## config.mk

```make
export PLATFORM = ihp-sg13g2
export DESIGN_NAME = ldpc_ber_tester_sched
export DESIGN_NICKNAME = d
export VERILOG_FILES = /design/src/rtl/ldpc_ber_tester_sched.sv
export SDC_FILE = /design/constraint.sdc
export NUM_CORES = 1
export LEC_CHECK = 0
export ABC_AREA = 1
export BUFFER_PORTS_ARGS = -buffer_cell sg13g2_buf_2
export CORE_AREA = 18 18 284 340
export CTS_CLUSTER_SIZE = 4
export DETAILED_ROUTE_END_ITERATION = 6
export DIE_AREA = 0 0 302 358
export SYNTH_ARGS = -nofsm -noshare
export SYNTH_HDL_FRONTEND = slang
export SYNTH_SLANG_ARGS = --single-unit
```

## constraint.sdc

```tcl
create_clock -name clk -period 5.2 [get_ports clk]
set_input_delay 1.04 -clock clk [delete_from_list [all_inputs] [get_ports clk]]
set_output_delay 1.04 -clock clk [all_outputs]
set_load 0.02 [all_outputs]
```

## src/rtl/ldpc_ber_tester_sched.sv

```systemverilog
// Transaction scheduler for the LDPC BER tester: issues CTRL beats under a credit limit,
// tracks issued/finished/in-flight blocks, and runs continuous or fixed-count sessions.
module ldpc_ber_tester_sched #(
    parameter int unsigned MAX_IN_FLIGHT = 16,
    parameter int unsigned IFW           = 8,
    parameter int unsigned CNT_W         = 64
) (
    input  logic             clk,
    input  logic             reset,
    input  logic             start,
    input  logic             en,
    input  logic             mode,
    input  logic [CNT_W-1:0] target_blocks,
    output logic             ctrl_valid,
    input  logic             ctrl_ready,
    input  logic             status_valid,
    output logic             status_ready,
    input  logic             dout_finish,
    output logic [CNT_W-1:0] issued_blocks,
    output logic [CNT_W-1:0] finished_blocks,
    output logic [IFW-1:0]   in_flight,
    output logic             busy,
    output logic             done,
    output logic             underflow_err
);

    typedef enum logic [1:0] {StIdle, StRun, StDrain, StDone} state_e;

    state_e           state_q, state_d;
    logic             ctrl_valid_q, ctrl_valid_d;
    logic             status_ready_q;
    logic [CNT_W-1:0] issued_q, issued_d;
    logic [CNT_W-1:0] finished_q, finished_d;
    logic [IFW-1:0]   in_flight_q, in_flight_d;
    logic             underflow_q, underflow_d;
    logic             mode_q, mode_d;
    logic [CNT_W-1:0] target_q, target_d;

    logic ctrl_hs;
    logic status_hs;
    logic beat_pending;
    logic can_issue;

    always_comb begin
        ctrl_hs      = ctrl_valid_q && ctrl_ready;
        status_hs    = status_valid && status_ready_q;
        beat_pending = ctrl_valid_q && !ctrl_ready;

        state_d     = state_q;
        mode_d      = mode_q;
        target_d    = target_q;
        underflow_d = underflow_q;
        issued_d    = ctrl_hs ? issued_q + CNT_W'(1) : issued_q;
        finished_d  = status_hs ? finished_q + CNT_W'(1) : finished_q;
        in_flight_d = in_flight_q;

        // A handshake and a finish in the same cycle cancel out.
        if (ctrl_hs && !dout_finish) begin
            in_flight_d = in_flight_q + IFW'(1);
        end else if (!ctrl_hs && dout_finish) begin
            if (in_flight_q != '0) begin
                in_flight_d = in_flight_q - IFW'(1);
            end else begin
                underflow_d = 1'b1;
            end
        end

        can_issue = (state_q == StRun) && en && (in_flight_d < IFW'(MAX_IN_FLIGHT)) &&
                    (!mode_q || (issued_d < target_q)) && !beat_pending;
        // A raised beat is held until accepted, whatever the state does.
        ctrl_valid_d = beat_pending || can_issue;

        unique case (state_q)
            StIdle, StDone: begin
                if (start) begin
                    state_d     = StRun;
                    issued_d    = '0;
                    finished_d  = '0;
                    underflow_d = 1'b0;
                    mode_d      = mode;
                    target_d    = target_blocks;
                end
            end
            StRun: begin
                if (!en || (mode_q && (issued_d == target_q))) begin
                    state_d = StDrain;
                end
            end
            StDrain: begin
                if ((in_flight_d == '0) && !ctrl_valid_d) begin
                    state_d = StDone;
                end
            end
            default: state_d = StIdle;
        endcase
    end

    always_ff @(posedge clk) begin
        if (reset) begin
            state_q        <= StIdle;
            ctrl_valid_q   <= 1'b0;
            status_ready_q <= 1'b0;
            issued_q       <= '0;
            finished_q     <= '0;
            in_flight_q    <= '0;
            underflow_q    <= 1'b0;
            mode_q         <= 1'b0;
            target_q       <= '0;
        end else begin
            state_q        <= state_d;
            ctrl_valid_q   <= ctrl_valid_d;
            status_ready_q <= 1'b1;
            issued_q       <= issued_d;
            finished_q     <= finished_d;
            in_flight_q    <= in_flight_d;
            underflow_q    <= underflow_d;
            mode_q         <= mode_d;
            target_q       <= target_d;
        end
    end

    assign ctrl_valid      = ctrl_valid_q;
    assign status_ready    = status_ready_q;
    assign issued_blocks   = issued_q;
    assign finished_blocks = finished_q;
    assign in_flight       = in_flight_q;
    assign underflow_err   = underflow_q;
    assign busy            = (state_q == StRun) || (state_q == StDrain);
    assign done            = (state_q == StDone);

endmodule
```

# Word-level counts from Yosys, hierarchy flattened
# Cells that the tools add are included.
# word_totals
reg_bits	206
latch_bits	0
ram_bits	0
rom_bits	0
inputBits	72
out_inout_bits	141
word_cells	69
mem_count	0
# classes
add_sub_neg	4
mul	0
div	0
n_lt_le_gt_ge	2
eq_ne	7
shifts	0
muxes	19
bitwise	0
n_reduce_logical	28
# op_table
cell	count
64-bit two-way mux	6
64-bit by 1-bit adder with 64-bit output (second input constant)	2
64-bit equality test	1
64-bit less-than comparator	1
8-bit two-way mux	3
1-bit logical AND	11
8-bit by 1-bit adder with 8-bit output (second input constant)	1
8-bit zero test	1
8-bit by 5-bit less-than comparator with 1-bit output (second input constant)	1
8-bit nonzero test	1
8-bit by 1-bit subtractor with 8-bit output (second input constant)	1
1-bit zero test	7
1-bit two-way mux	6
2-bit two-way mux	3
2-bit case mux with 3 select lines	1
2-bit equality test (second input constant)	2
1-bit logical OR	4
2-bit inequality test (second input constant)	2
3-bit AND reduction	1
2-bit by 1-bit equality test with 1-bit output (second input constant)	1
2-bit zero test	1
2-bit by 1-bit inequality test with 1-bit output (second input constant)	1
2-bit AND reduction	1
2-bit OR reduction	1

# Longest topological paths before layout
# Gate-level depths: netlist (run 1).
# depth
ltp_word	14
depth_mapped	28
ltp_nobuf	28

# Worst setup path after synthesis (run 1)
# No wires, ideal clock.
# synth_path
path_kind	input to register
start	input port ctrl_ready
end	register state_q[0]
setup_ps	123
t_arrival_ps	3138
t_required_ps	5077
slack_ps	1939
path_stages	23
n_path_buf	2
cell_sequence	nand2_2 nor3_2 nand4_1 buf_4 nor3_2 nand4_1 buf_4 nor3_2 nand2_2 nor2b_2 nand3_1 xor2_1 xnor2_1 nor2_1 nor2b_2 nand2_2 nor2_2 nand3_1 nand3_1 nand2_2 nand2_2 nand3_1 a21oi_1
# synth_via
elab_chain_cells	14
word_cells_on_any_way	26
cone_classes	2 x order compare; 3 x eq/ne; 3 x mux; 18 x reduce/logical
# synth_rtl
item	line	source
from (decl)	15	input logic ctrl_ready,
parallel branches: the longest is 13 deep, another holds 64-bit less-than comparator	-	
3-bit AND reduction (no source line) (*)	-	
to (signal assigned)	100	state_q <= StIdle;
to (signal assigned)	110	state_q <= state_d;
to (decl)	29	state_e state_q, state_d;
# Mark *: on every way between the ends.
# A chain may end at the register's enable or synchronous reset.

# Worst setup path in the final report (run 1)
# Same ends and word-level chain as after synthesis.

==> run summary, run 1 <==
Worst Hold Class: reg2reg
relative slew slack: 71.71%
Setup Buffers After CTS: 0
critical path class: in2reg
worst setup path start: ctrl_ready
Critical Path RT: 5.35 ns
TritonCTS clock tree: built
first-pass GRT wire length: 79.00 mm
pwr dens: 208.1 mW/mm2
hold slack: 0.2982 ns
Setup crit end kind: flip-flop
Setup TNS: 0 ns
Post-route DRC: 0
Worst Skew: 0.009109 ns
max-fanout violation count: 0
Worst-path clk slew: 0.02 ns
drt first pass iters: 5
peak supply drop: 2.190 mV
outcome: completed
Max Clk Rate: 238.3 MHz
post-synth top area share: 47.95%
Vias/cell: 5.435
Reg-to-Reg Start: ctrl_valid
diodes inserted: 0
antenna-violating nets left: 0
gr usage total: 6.341%
Post-Synthesis Mean Instance Area: 13.68 um2
LEAKAGE: 3.681 uW
Die Ht: 358 um
Total Wirelength: 53.23 mm
synth unique cells: 30
clock share of power: 43.5%
# port buffers: 212
Pwr Total: 5718 uW
I/O pin total: 213
Clock Tree Buf Depth: 3
Seq cells post-synth: 206
unrepaired setup endpoints after global routing: no
cells after synthesis: 1,538
CTS resizes: 0
Num CTS Buffers: 61
clk sink count: 206
worst skew pair latency: 0.28 ns
prevailing post-synth register cell: dfrbpq_1
core area: 0.08428 mm2
Comb pwr share: 12.7%
sw power: 1236 uW
Post-CTS Hold Fix Bufs: 0
sequential share of power: 43.8%
vias: 11,044
final worst-path cycle share: 80.71%
Iteration-0 DRC Markers: 532
DIE WIDTH: 302 um
Starting Density: 24.97%
synthesized area: 0.02105 mm2
Internal: 4478 uW
gpl congestion: 0.5540
clock root buffer: buf_16
Final Max Slew Viols: 0
antenna violations before repair: 0
Routed WL per cell: 26.19 um
largest net degree at the start of global routing: 9
Worst EP arrival: 4.35 ns
hold_sp: underflow_err
detailed placement HPWL: 43.73 mm
Synth area leader: dfrbpq_1
min Tclk post-route: 4.197 ns
Synth Warn #: 1
fraction of layout cells with a size suffix above 1: 15.40%
Row Count: 84
top cells by area, synth: dfrbpq_1 48%, nand2_1 7.6%, nor2_1 7.1%, inv_1 6.2%, a21oi_1 5.4%
Startpoint Class: input port
H-tree levels: 3
Final setup viols: 0
P&R area growth vs syn: 30.56%
Layout Nets: 2,101
global route overflow: 0
MaxCap Viol Count: 0
Worst-Margin Slew: 0.7093 ns
CP max FO: 7
sequential share of the synthesized area: 47.95%
endpoints failing hold: 0
Sw Share: 21.62%
die area: 0.1081 mm2
number of global-route vias before repair: 11,478
Tap Cells: 0
==> cells in the final DEF, fill, tap and decap left out, drive strengths merged, types with 34 or more instances in the layout <==
cell type,count
nand3,59
dfrbpq,206
o21ai,109
inv,242
a21oi,125
nand2b,34
nand2,234
buf,328
nand4,38
tiehi,206
xnor2,41
nor2,212
nor3,89
==> worst paths after layout <==
path	depth (start not counted)	to	slack (ns)
worst max-delay path	23	state_q[0]	1.00
worst min-delay path	2	underflow_err	0.30
worst min register to register	2	underflow_err	0.30
worst max register to register	22	state_q[0]	1.56
==> final cells by class <==
| cell class | count | area [um2] |
|---|---|---|
| repair buffers | 263 | 2293 |
| multi-input cells | 1050 | 9331 |
| flip-flops and latches | 206 | 10090 |
| tie cells | 206 | 1495 |
| clock inverters | 1 | 7.258 |
| fillers | 5611 | 56800 |
| inverters | 241 | 1312 |
| clock buffers | 65 | 2948 |
==> logic make-up (layout without fill, tap and decap cells) <==
family / count (synthesis) / in the layout / synth area share [%]
AND/OR/NAND/NOR: 751 / 751 / 30.02
buffers and inverters: 281 / 570 / 7.681
AO/OA/AOI/OAI: 252 / 252 / 11.08
flip-flops: 206 / 206 / 47.95
XOR/XNOR: 47 / 47 / 3.241
other: 1 / 206 / 0.03448
==> synth_stat cells, drive strengths merged, types with 7 or more instances <==
cell and n:
inv 241, nand2 234, nor2 212, dfrbpq 206, a21oi 125, o21ai 109
nor3 89, nand3 59, xnor2 41, buf 40, nand4 38, nand2b 34
nor2b 31, and2 26, nor4 15, a22oi 13, nand3b 7
==> critical path: stages <==
cell and delay [ns]:
buf_2 0.07, nand2_2 0.08, nor3_2 0.15, nand4_1 0.44
nor3_2 0.26, nand4_1 0.44, nor3_2 0.29, nand2_2 0.19
nor2b_2 0.18, nand3_1 0.17, o21ai_1 0.18, nand2_2 0.09
nand2_1 0.04, nand3_1 0.08, nor2b_2 0.08, nand2_2 0.08
nor2_2 0.09, nand3_1 0.09, nand3_1 0.07, nand2_2 0.05
nand2_2 0.04, nand3_1 0.07, a21oi_1 0.08
==> flip-flops by register name (all words and copies together), names as in the netlist <==
signal,cells
status_ready,1
finished_blocks,64
ctrl_valid,1
underflow_err,1
state_q,2
target_q,64
mode_q,1
issued_blocks,64
in_flight,8
==> stage by stage <==
| stage | std cells | instance area, um2 | worst slack, ns | util [%] |
|---|---|---|---|---|
| 2_1_floorplan | 1743 | 22530 | 1.939 | - |
| 3_3_place_gp | 1966 | 24520 | 0.9133 | 29.10 |
| 3_5_place_dp | 1966 | 24520 | 0.7669 | 29.10 |
| 4_1_cts | 2032 | 27480 | 1.076 | 32.60 |
| 5_1_grt | 2032 | 27480 | 0.7038 | 32.60 |
| 6_report | 2032 | 27480 | 1.003 | 32.60 |
==> routing by layer <==
layer / up-vias / global-route usage, % / wire (um)
Metal5: - / 0 / 50
Metal4: 5 / 0.07809 / 1309
Metal3: 231 / 12.11 / 28000
Metal2: 4894 / 13.22 / 23870
Metal1: 5914 / - / -
==> power groups by stage <==
stage          Combinational [uW]  Clock [uW]  Sequential, uW
4_1_cts                       728        2510            2510
2_1_floorplan                 486           0            2510
6_report                      726        2490            2510
5_1_grt                       824        2580            2520
3_3_place_gp                  710           0            2510
3_5_place_dp                  721           0            2520
Power figures use the tool's default switching activity.
==> run 2, diff against run 1 <==
Clock period 5.2 ns to 4 ns, I/O delays scaled along.
==> run summary, run 2 (synthesized netlist as in run 1, its figures left out) <==
number of global-route vias before repair: 11,506
Clock Tree Buf Depth: 3
gpl congestion: 0.5525
Vias/cell: 5.438
peak supply drop: 3.796 mV
Layout Nets: 2,107
first-pass GRT wire length: 79.08 mm
relative slew slack: 84.69%
Worst-path clk slew: 0.02 ns
most frequent cells in the layout: 241 x inv_1, 219 x nand2_1, 212 x buf_2
max-fanout violation count: 0
Total Wirelength: 53.06 mm
critical path class: in2reg
Max Clk Rate: 285.9 MHz
DIE WIDTH: 302 um
TritonCTS clock tree: built
Critical Path RT: 4.15 ns
global route overflow: 0
min Tclk post-route: 3.497 ns
dpl cells: 1,972
P&R area growth vs syn: 30.77%
Final Max Slew Viols: 0
most common cell after layout, fill and taps aside: inv_1
Post-route DRC: 0
Iteration-0 DRC Markers: 616
Setup TNS: 0 ns
endpoints failing hold: 0
Worst EP arrival: 3.65 ns
Row Count: 84
Worst Skew: 0.007974 ns
fraction of layout cells with a size suffix above 1: 15.36%
Num CTS Buffers: 61
diodes inserted: 0
detailed placement HPWL: 43.76 mm
critical path's slowest cell: nand4_1
LEAKAGE: 3.693 uW
clk sink count: 206
MaxCap Viol Count: 0
antenna violations before repair: 0
core area: 0.08428 mm2
Worst-Margin Slew: 0.3839 ns
gr usage total: 6.338%
# port buffers: 212
outcome: completed
Worst path max stage delay: 0.35 ns
final worst-path cycle share: 87.43%
CP max FO: 6
pwr dens: 270.1 mW/mm2
Setup crit end kind: flip-flop
I/O pin total: 213
CP cell instances: buf_2 -> nand2_2 -> nor3_2 -> nand4_1 -> nor3_2 -> nand4_1 -> nor3_2 -> nand2_2 -> nor2b_2 -> nand3_1 -> o21ai_1 -> nand2_2 -> nand2_1 -> nand3_1 -> nor2b_2 -> nand2_2 -> nor2_2 -> nand3_1 -> nand3_1 -> nand2_2 -> nand2_2 -> nand3_1 -> a21oi_1
drt first pass iters: 5
Startpoint Class: input port
Setup Buffers After CTS: 0
Starting Density: 24.97%
crit-path leading delay family: simple AND/OR/NAND/NOR gates
largest net degree at the start of global routing: 9
CTS resizes: 0
Worst Hold Class: reg2reg
buffers and inverters on the worst path: 1
Post-CTS Hold Fix Bufs: 0
H-tree levels: 3
Routed WL per cell: 26.03 um
unrepaired setup endpoints after global routing: no
most used cell, CP: nand2_2
Die Ht: 358 um
Tap Cells: 0
clock root buffer: buf_16
die area: 0.1081 mm2
antenna-violating nets left: 0
Final setup viols: 0
non-filler cells, final: 2,038
vias: 11,083
worst skew pair latency: 0.28 ns
## run 2: cell count changes in the layout (fill, tap and decap cells not counted), sizes merged
cell | before | now
buf | 328 | 334
## run 2: where the power goes
part | switching (uW) | total (uW) | internal [uW]
combinational | 625 | 946 | 321
sequential | 109 | 3260 | 3150
clock | 874 | 3230 | 2350
total | 1610 | 7430 | 5820
## run 2: routing by layer
| layer | global-route usage [%] | vias to the layer above | wire, um |
|---|---|---|---|
| Metal5 | 0 | - | 0 |
| Metal3 | 12.09 | 243 | 27950 |
| Metal4 | 0.07028 | 0 | 1339 |
| Metal2 | 13.24 | 4921 | 23770 |
| Metal1 | - | 5919 | - |
## run 2: worst reg2reg max path: stages, from the launching register on
cell	delay, ns
dfrbpq_1	0.24
nand2_2	0.11
nor3_2	0.15
nand4_1	0.23
nor3_2	0.13
nand4_1	0.35
nor3_2	0.29
nand2_2	0.19
nor2b_2	0.18
nand3_1	0.16
o21ai_1	0.18
nand2_2	0.09
nand2_1	0.04
nand3_1	0.09
nor2b_2	0.08
nand2_2	0.08
nor2_2	0.09
nand3_1	0.09
nand3_1	0.07
nand2_2	0.05
nand2_2	0.04
nand3_1	0.07
a21oi_1	0.07
## run 2: final cells by class
type	instances	area, um2
clock buffers	65	2948
clock inverters	1	7.258
fillers	5553	56760
inverters	241	1312
multi-input cells	1050	9331
flip-flops and latches	206	10090
tie cells	206	1495
repair buffers	269	2337
## run 2: final timing paths
path,startpoint,to,slack [ns],cells after the start
worst max-delay path,ctrl_ready,state_q[0],0.50,23
worst min-delay path,underflow_err,underflow_err,0.30,2
worst max register to register,ctrl_valid,state_q[0],0.82,22
worst min register to register,underflow_err,underflow_err,0.30,2
## run 2: stage by stage
step | setup WS (ns) | hold WS, ns | power (uW) | cell area [um2] | util (%)
floorplan | 0.9789 | 0.2766 | 3890 | 22530 | -
global placement | 0.3015 | 0.2889 | 4198 | 24570 | 29.15
detailed placement | 0.2468 | 0.2960 | 4225 | 24570 | 29.15
CTS | 0.5611 | 0.3024 | 7474 | 27520 | 32.66
global route | 0.2019 | 0.3181 | 7716 | 27520 | 32.66
finish | 0.5029 | 0.2987 | 7433 | 27520 | 32.66
==> run 3, diff against run 2 <==
Settings changed: SETUP_SLACK_MARGIN set to 0.5.
Clock period 4 ns to 4.03 ns, I/O delays scaled along.
==> run summary, run 3 (synthesized netlist as in run 1, its figures left out) <==
critical path class: in2reg
Sw Share: 21.36%
clk sink count: 206
peak supply drop: 3.389 mV
# port buffers: 212
Layout Nets: 2,131
TritonCTS clock tree: built
Worst-path clk slew: 0.02 ns
Routed WL per cell: 25.68 um
Row Count: 84
Max Clk Rate: 303.1 MHz
diodes inserted: 0
gpl congestion: 0.5544
sequential share of power: 44.0%
max-fanout violation count: 0
Num CTS Buffers: 61
Post-route DRC: 0
Post-CTS Hold Fix Bufs: 0
relative slew slack: 84.66%
clock root buffer: buf_16
core area: 0.08428 mm2
Die Ht: 358 um
min Tclk post-route: 3.299 ns
antenna violations before repair: 0
endpoints failing hold: 0
P&R area growth vs syn: 31.74%
sw power: 1571 uW
global route overflow: 0
antenna-violating nets left: 0
first-pass GRT wire length: 78.52 mm
unrepaired setup endpoints after global routing: no
Final setup viols: 0
largest net degree at the start of global routing: 9
LEAKAGE: 3.674 uW
H-tree levels: 3
Worst-Margin Slew: 0.3845 ns
vias: 11,180
Internal: 5781 uW
Setup crit end kind: flip-flop
Total Wirelength: 52.96 mm
Comb pwr share: 12.7%
fraction of layout cells with a size suffix above 1: 15.52%
most frequent cells in the layout: 241 x inv_1, 219 x nand2_1, 216 x buf_2
detailed placement HPWL: 43.57 mm
drt first pass iters: 4
Setup TNS: 0 ns
CP max FO: 6
Startpoint Class: input port
Iteration-0 DRC Markers: 581
Starting Density: 24.97%
gr usage total: 6.302%
MaxCap Viol Count: 0
Vias/cell: 5.422
clock share of power: 43.3%
Clock Tree Buf Depth: 3
outcome: completed
final worst-path cycle share: 81.87%
Final Max Slew Viols: 0
die area: 0.1081 mm2
Critical Path RT: 4.18 ns
worst skew pair latency: 0.28 ns
Worst Skew: 0.005777 ns
Worst Hold Class: reg2reg
Tap Cells: 0
I/O pin total: 213
number of global-route vias before repair: 11,407
Worst EP arrival: 3.45 ns
pwr dens: 265.3 mW/mm2
most common cell after layout, fill and taps aside: inv_1
DIE WIDTH: 302 um
Final Core Density: 32.90%
==> run 3: cell types whose count changed in the layout (fill, tap and decap cells not counted), sizes merged <==
cell,delta
buf,+24
==> run 3: what timing repair did <==
action                                  in CTS  in global routing
endpoints found under the setup margin       0                  3
setup buffers                                0                 24
resized for setup                            0                  3
endpoints found under the hold margin        0                  0
==> run 3: routing by layer <==
layer / up-vias / part of all wire [%] / GRT usage, % / wire length, um
Metal2: 4940 / 45 / 13.17 / 23750
Metal4: 2 / 2.3 / 0.1054 / 1240
Metal3: 258 / 53 / 11.99 / 27960
Metal1: 5980 / - / - / -
Metal5: - / 0.015 / 0 / 8
==> run 3: final cells by class <==
class	instances	area, um2
tie cells	206	1495
inverters	241	1312
flip-flops and latches	206	10090
clock buffers	65	2948
multi-input cells	1050	9339
clock inverters	1	7.258
fillers	5586	56550
repair buffers	293	2535
==> run 3: worst paths after layout <==
check	from	endpoint	slack, ns	cells after the start
max	ctrl_ready	state_q[0]	0.73	25
min	underflow_err	underflow_err	0.29	2
max reg2reg	ctrl_valid	state_q[0]	1.05	24
min reg2reg	underflow_err	underflow_err	0.29	2
==> run 3: power groups by stage <==
stage / logic (uW) / registers [uW] / clock network (uW)
final: 935 / 3240 / 3190
after global routing: 1070 / 3260 / 3320
after CTS: 938 / 3240 / 3210
after detailed placement: 932 / 3250 / 0
after global placement: 917 / 3250 / 0
after floorplan: 627 / 3230 / 0
==> run 3: stage by stage <==
step | std cells | power (uW) | area (um2) | setup slack (ns) | hold WS, ns
final | 2062 | 7356 | 27730 | 0.7306 | 0.2943
after global routing | 2062 | 7646 | 27730 | 0.5126 | 0.3169
after CTS | 2038 | 7390 | 27520 | 0.6463 | 0.3028
after detailed placement | 1972 | 4187 | 24570 | 0.3277 | 0.2971
after global placement | 1972 | 4166 | 24570 | 0.3134 | 0.2922
after floorplan | 1743 | 3861 | 22530 | 1.003 | 0.2766
==> run 3: worst max-delay path, stage by stage <==
cell	delay, ns
buf_2	0.07
nand2_2	0.07
nor3_2	0.15
nand4_1	0.15
buf_2	0.12
nor3_2	0.11
nand4_1	0.10
buf_2	0.14
nor3_2	0.20
nand2_2	0.16
nor2b_2	0.14
buf_1	0.10
nand3_1	0.08
xor2_1	0.15
xnor2_1	0.12
nor2_1	0.09
nor2b_2	0.14
nand2_2	0.08
nor2_2	0.09
nand3_1	0.09
nand3_1	0.07
nand2_2	0.05
nand2_2	0.04
nand3_1	0.06
a21oi_1	0.07
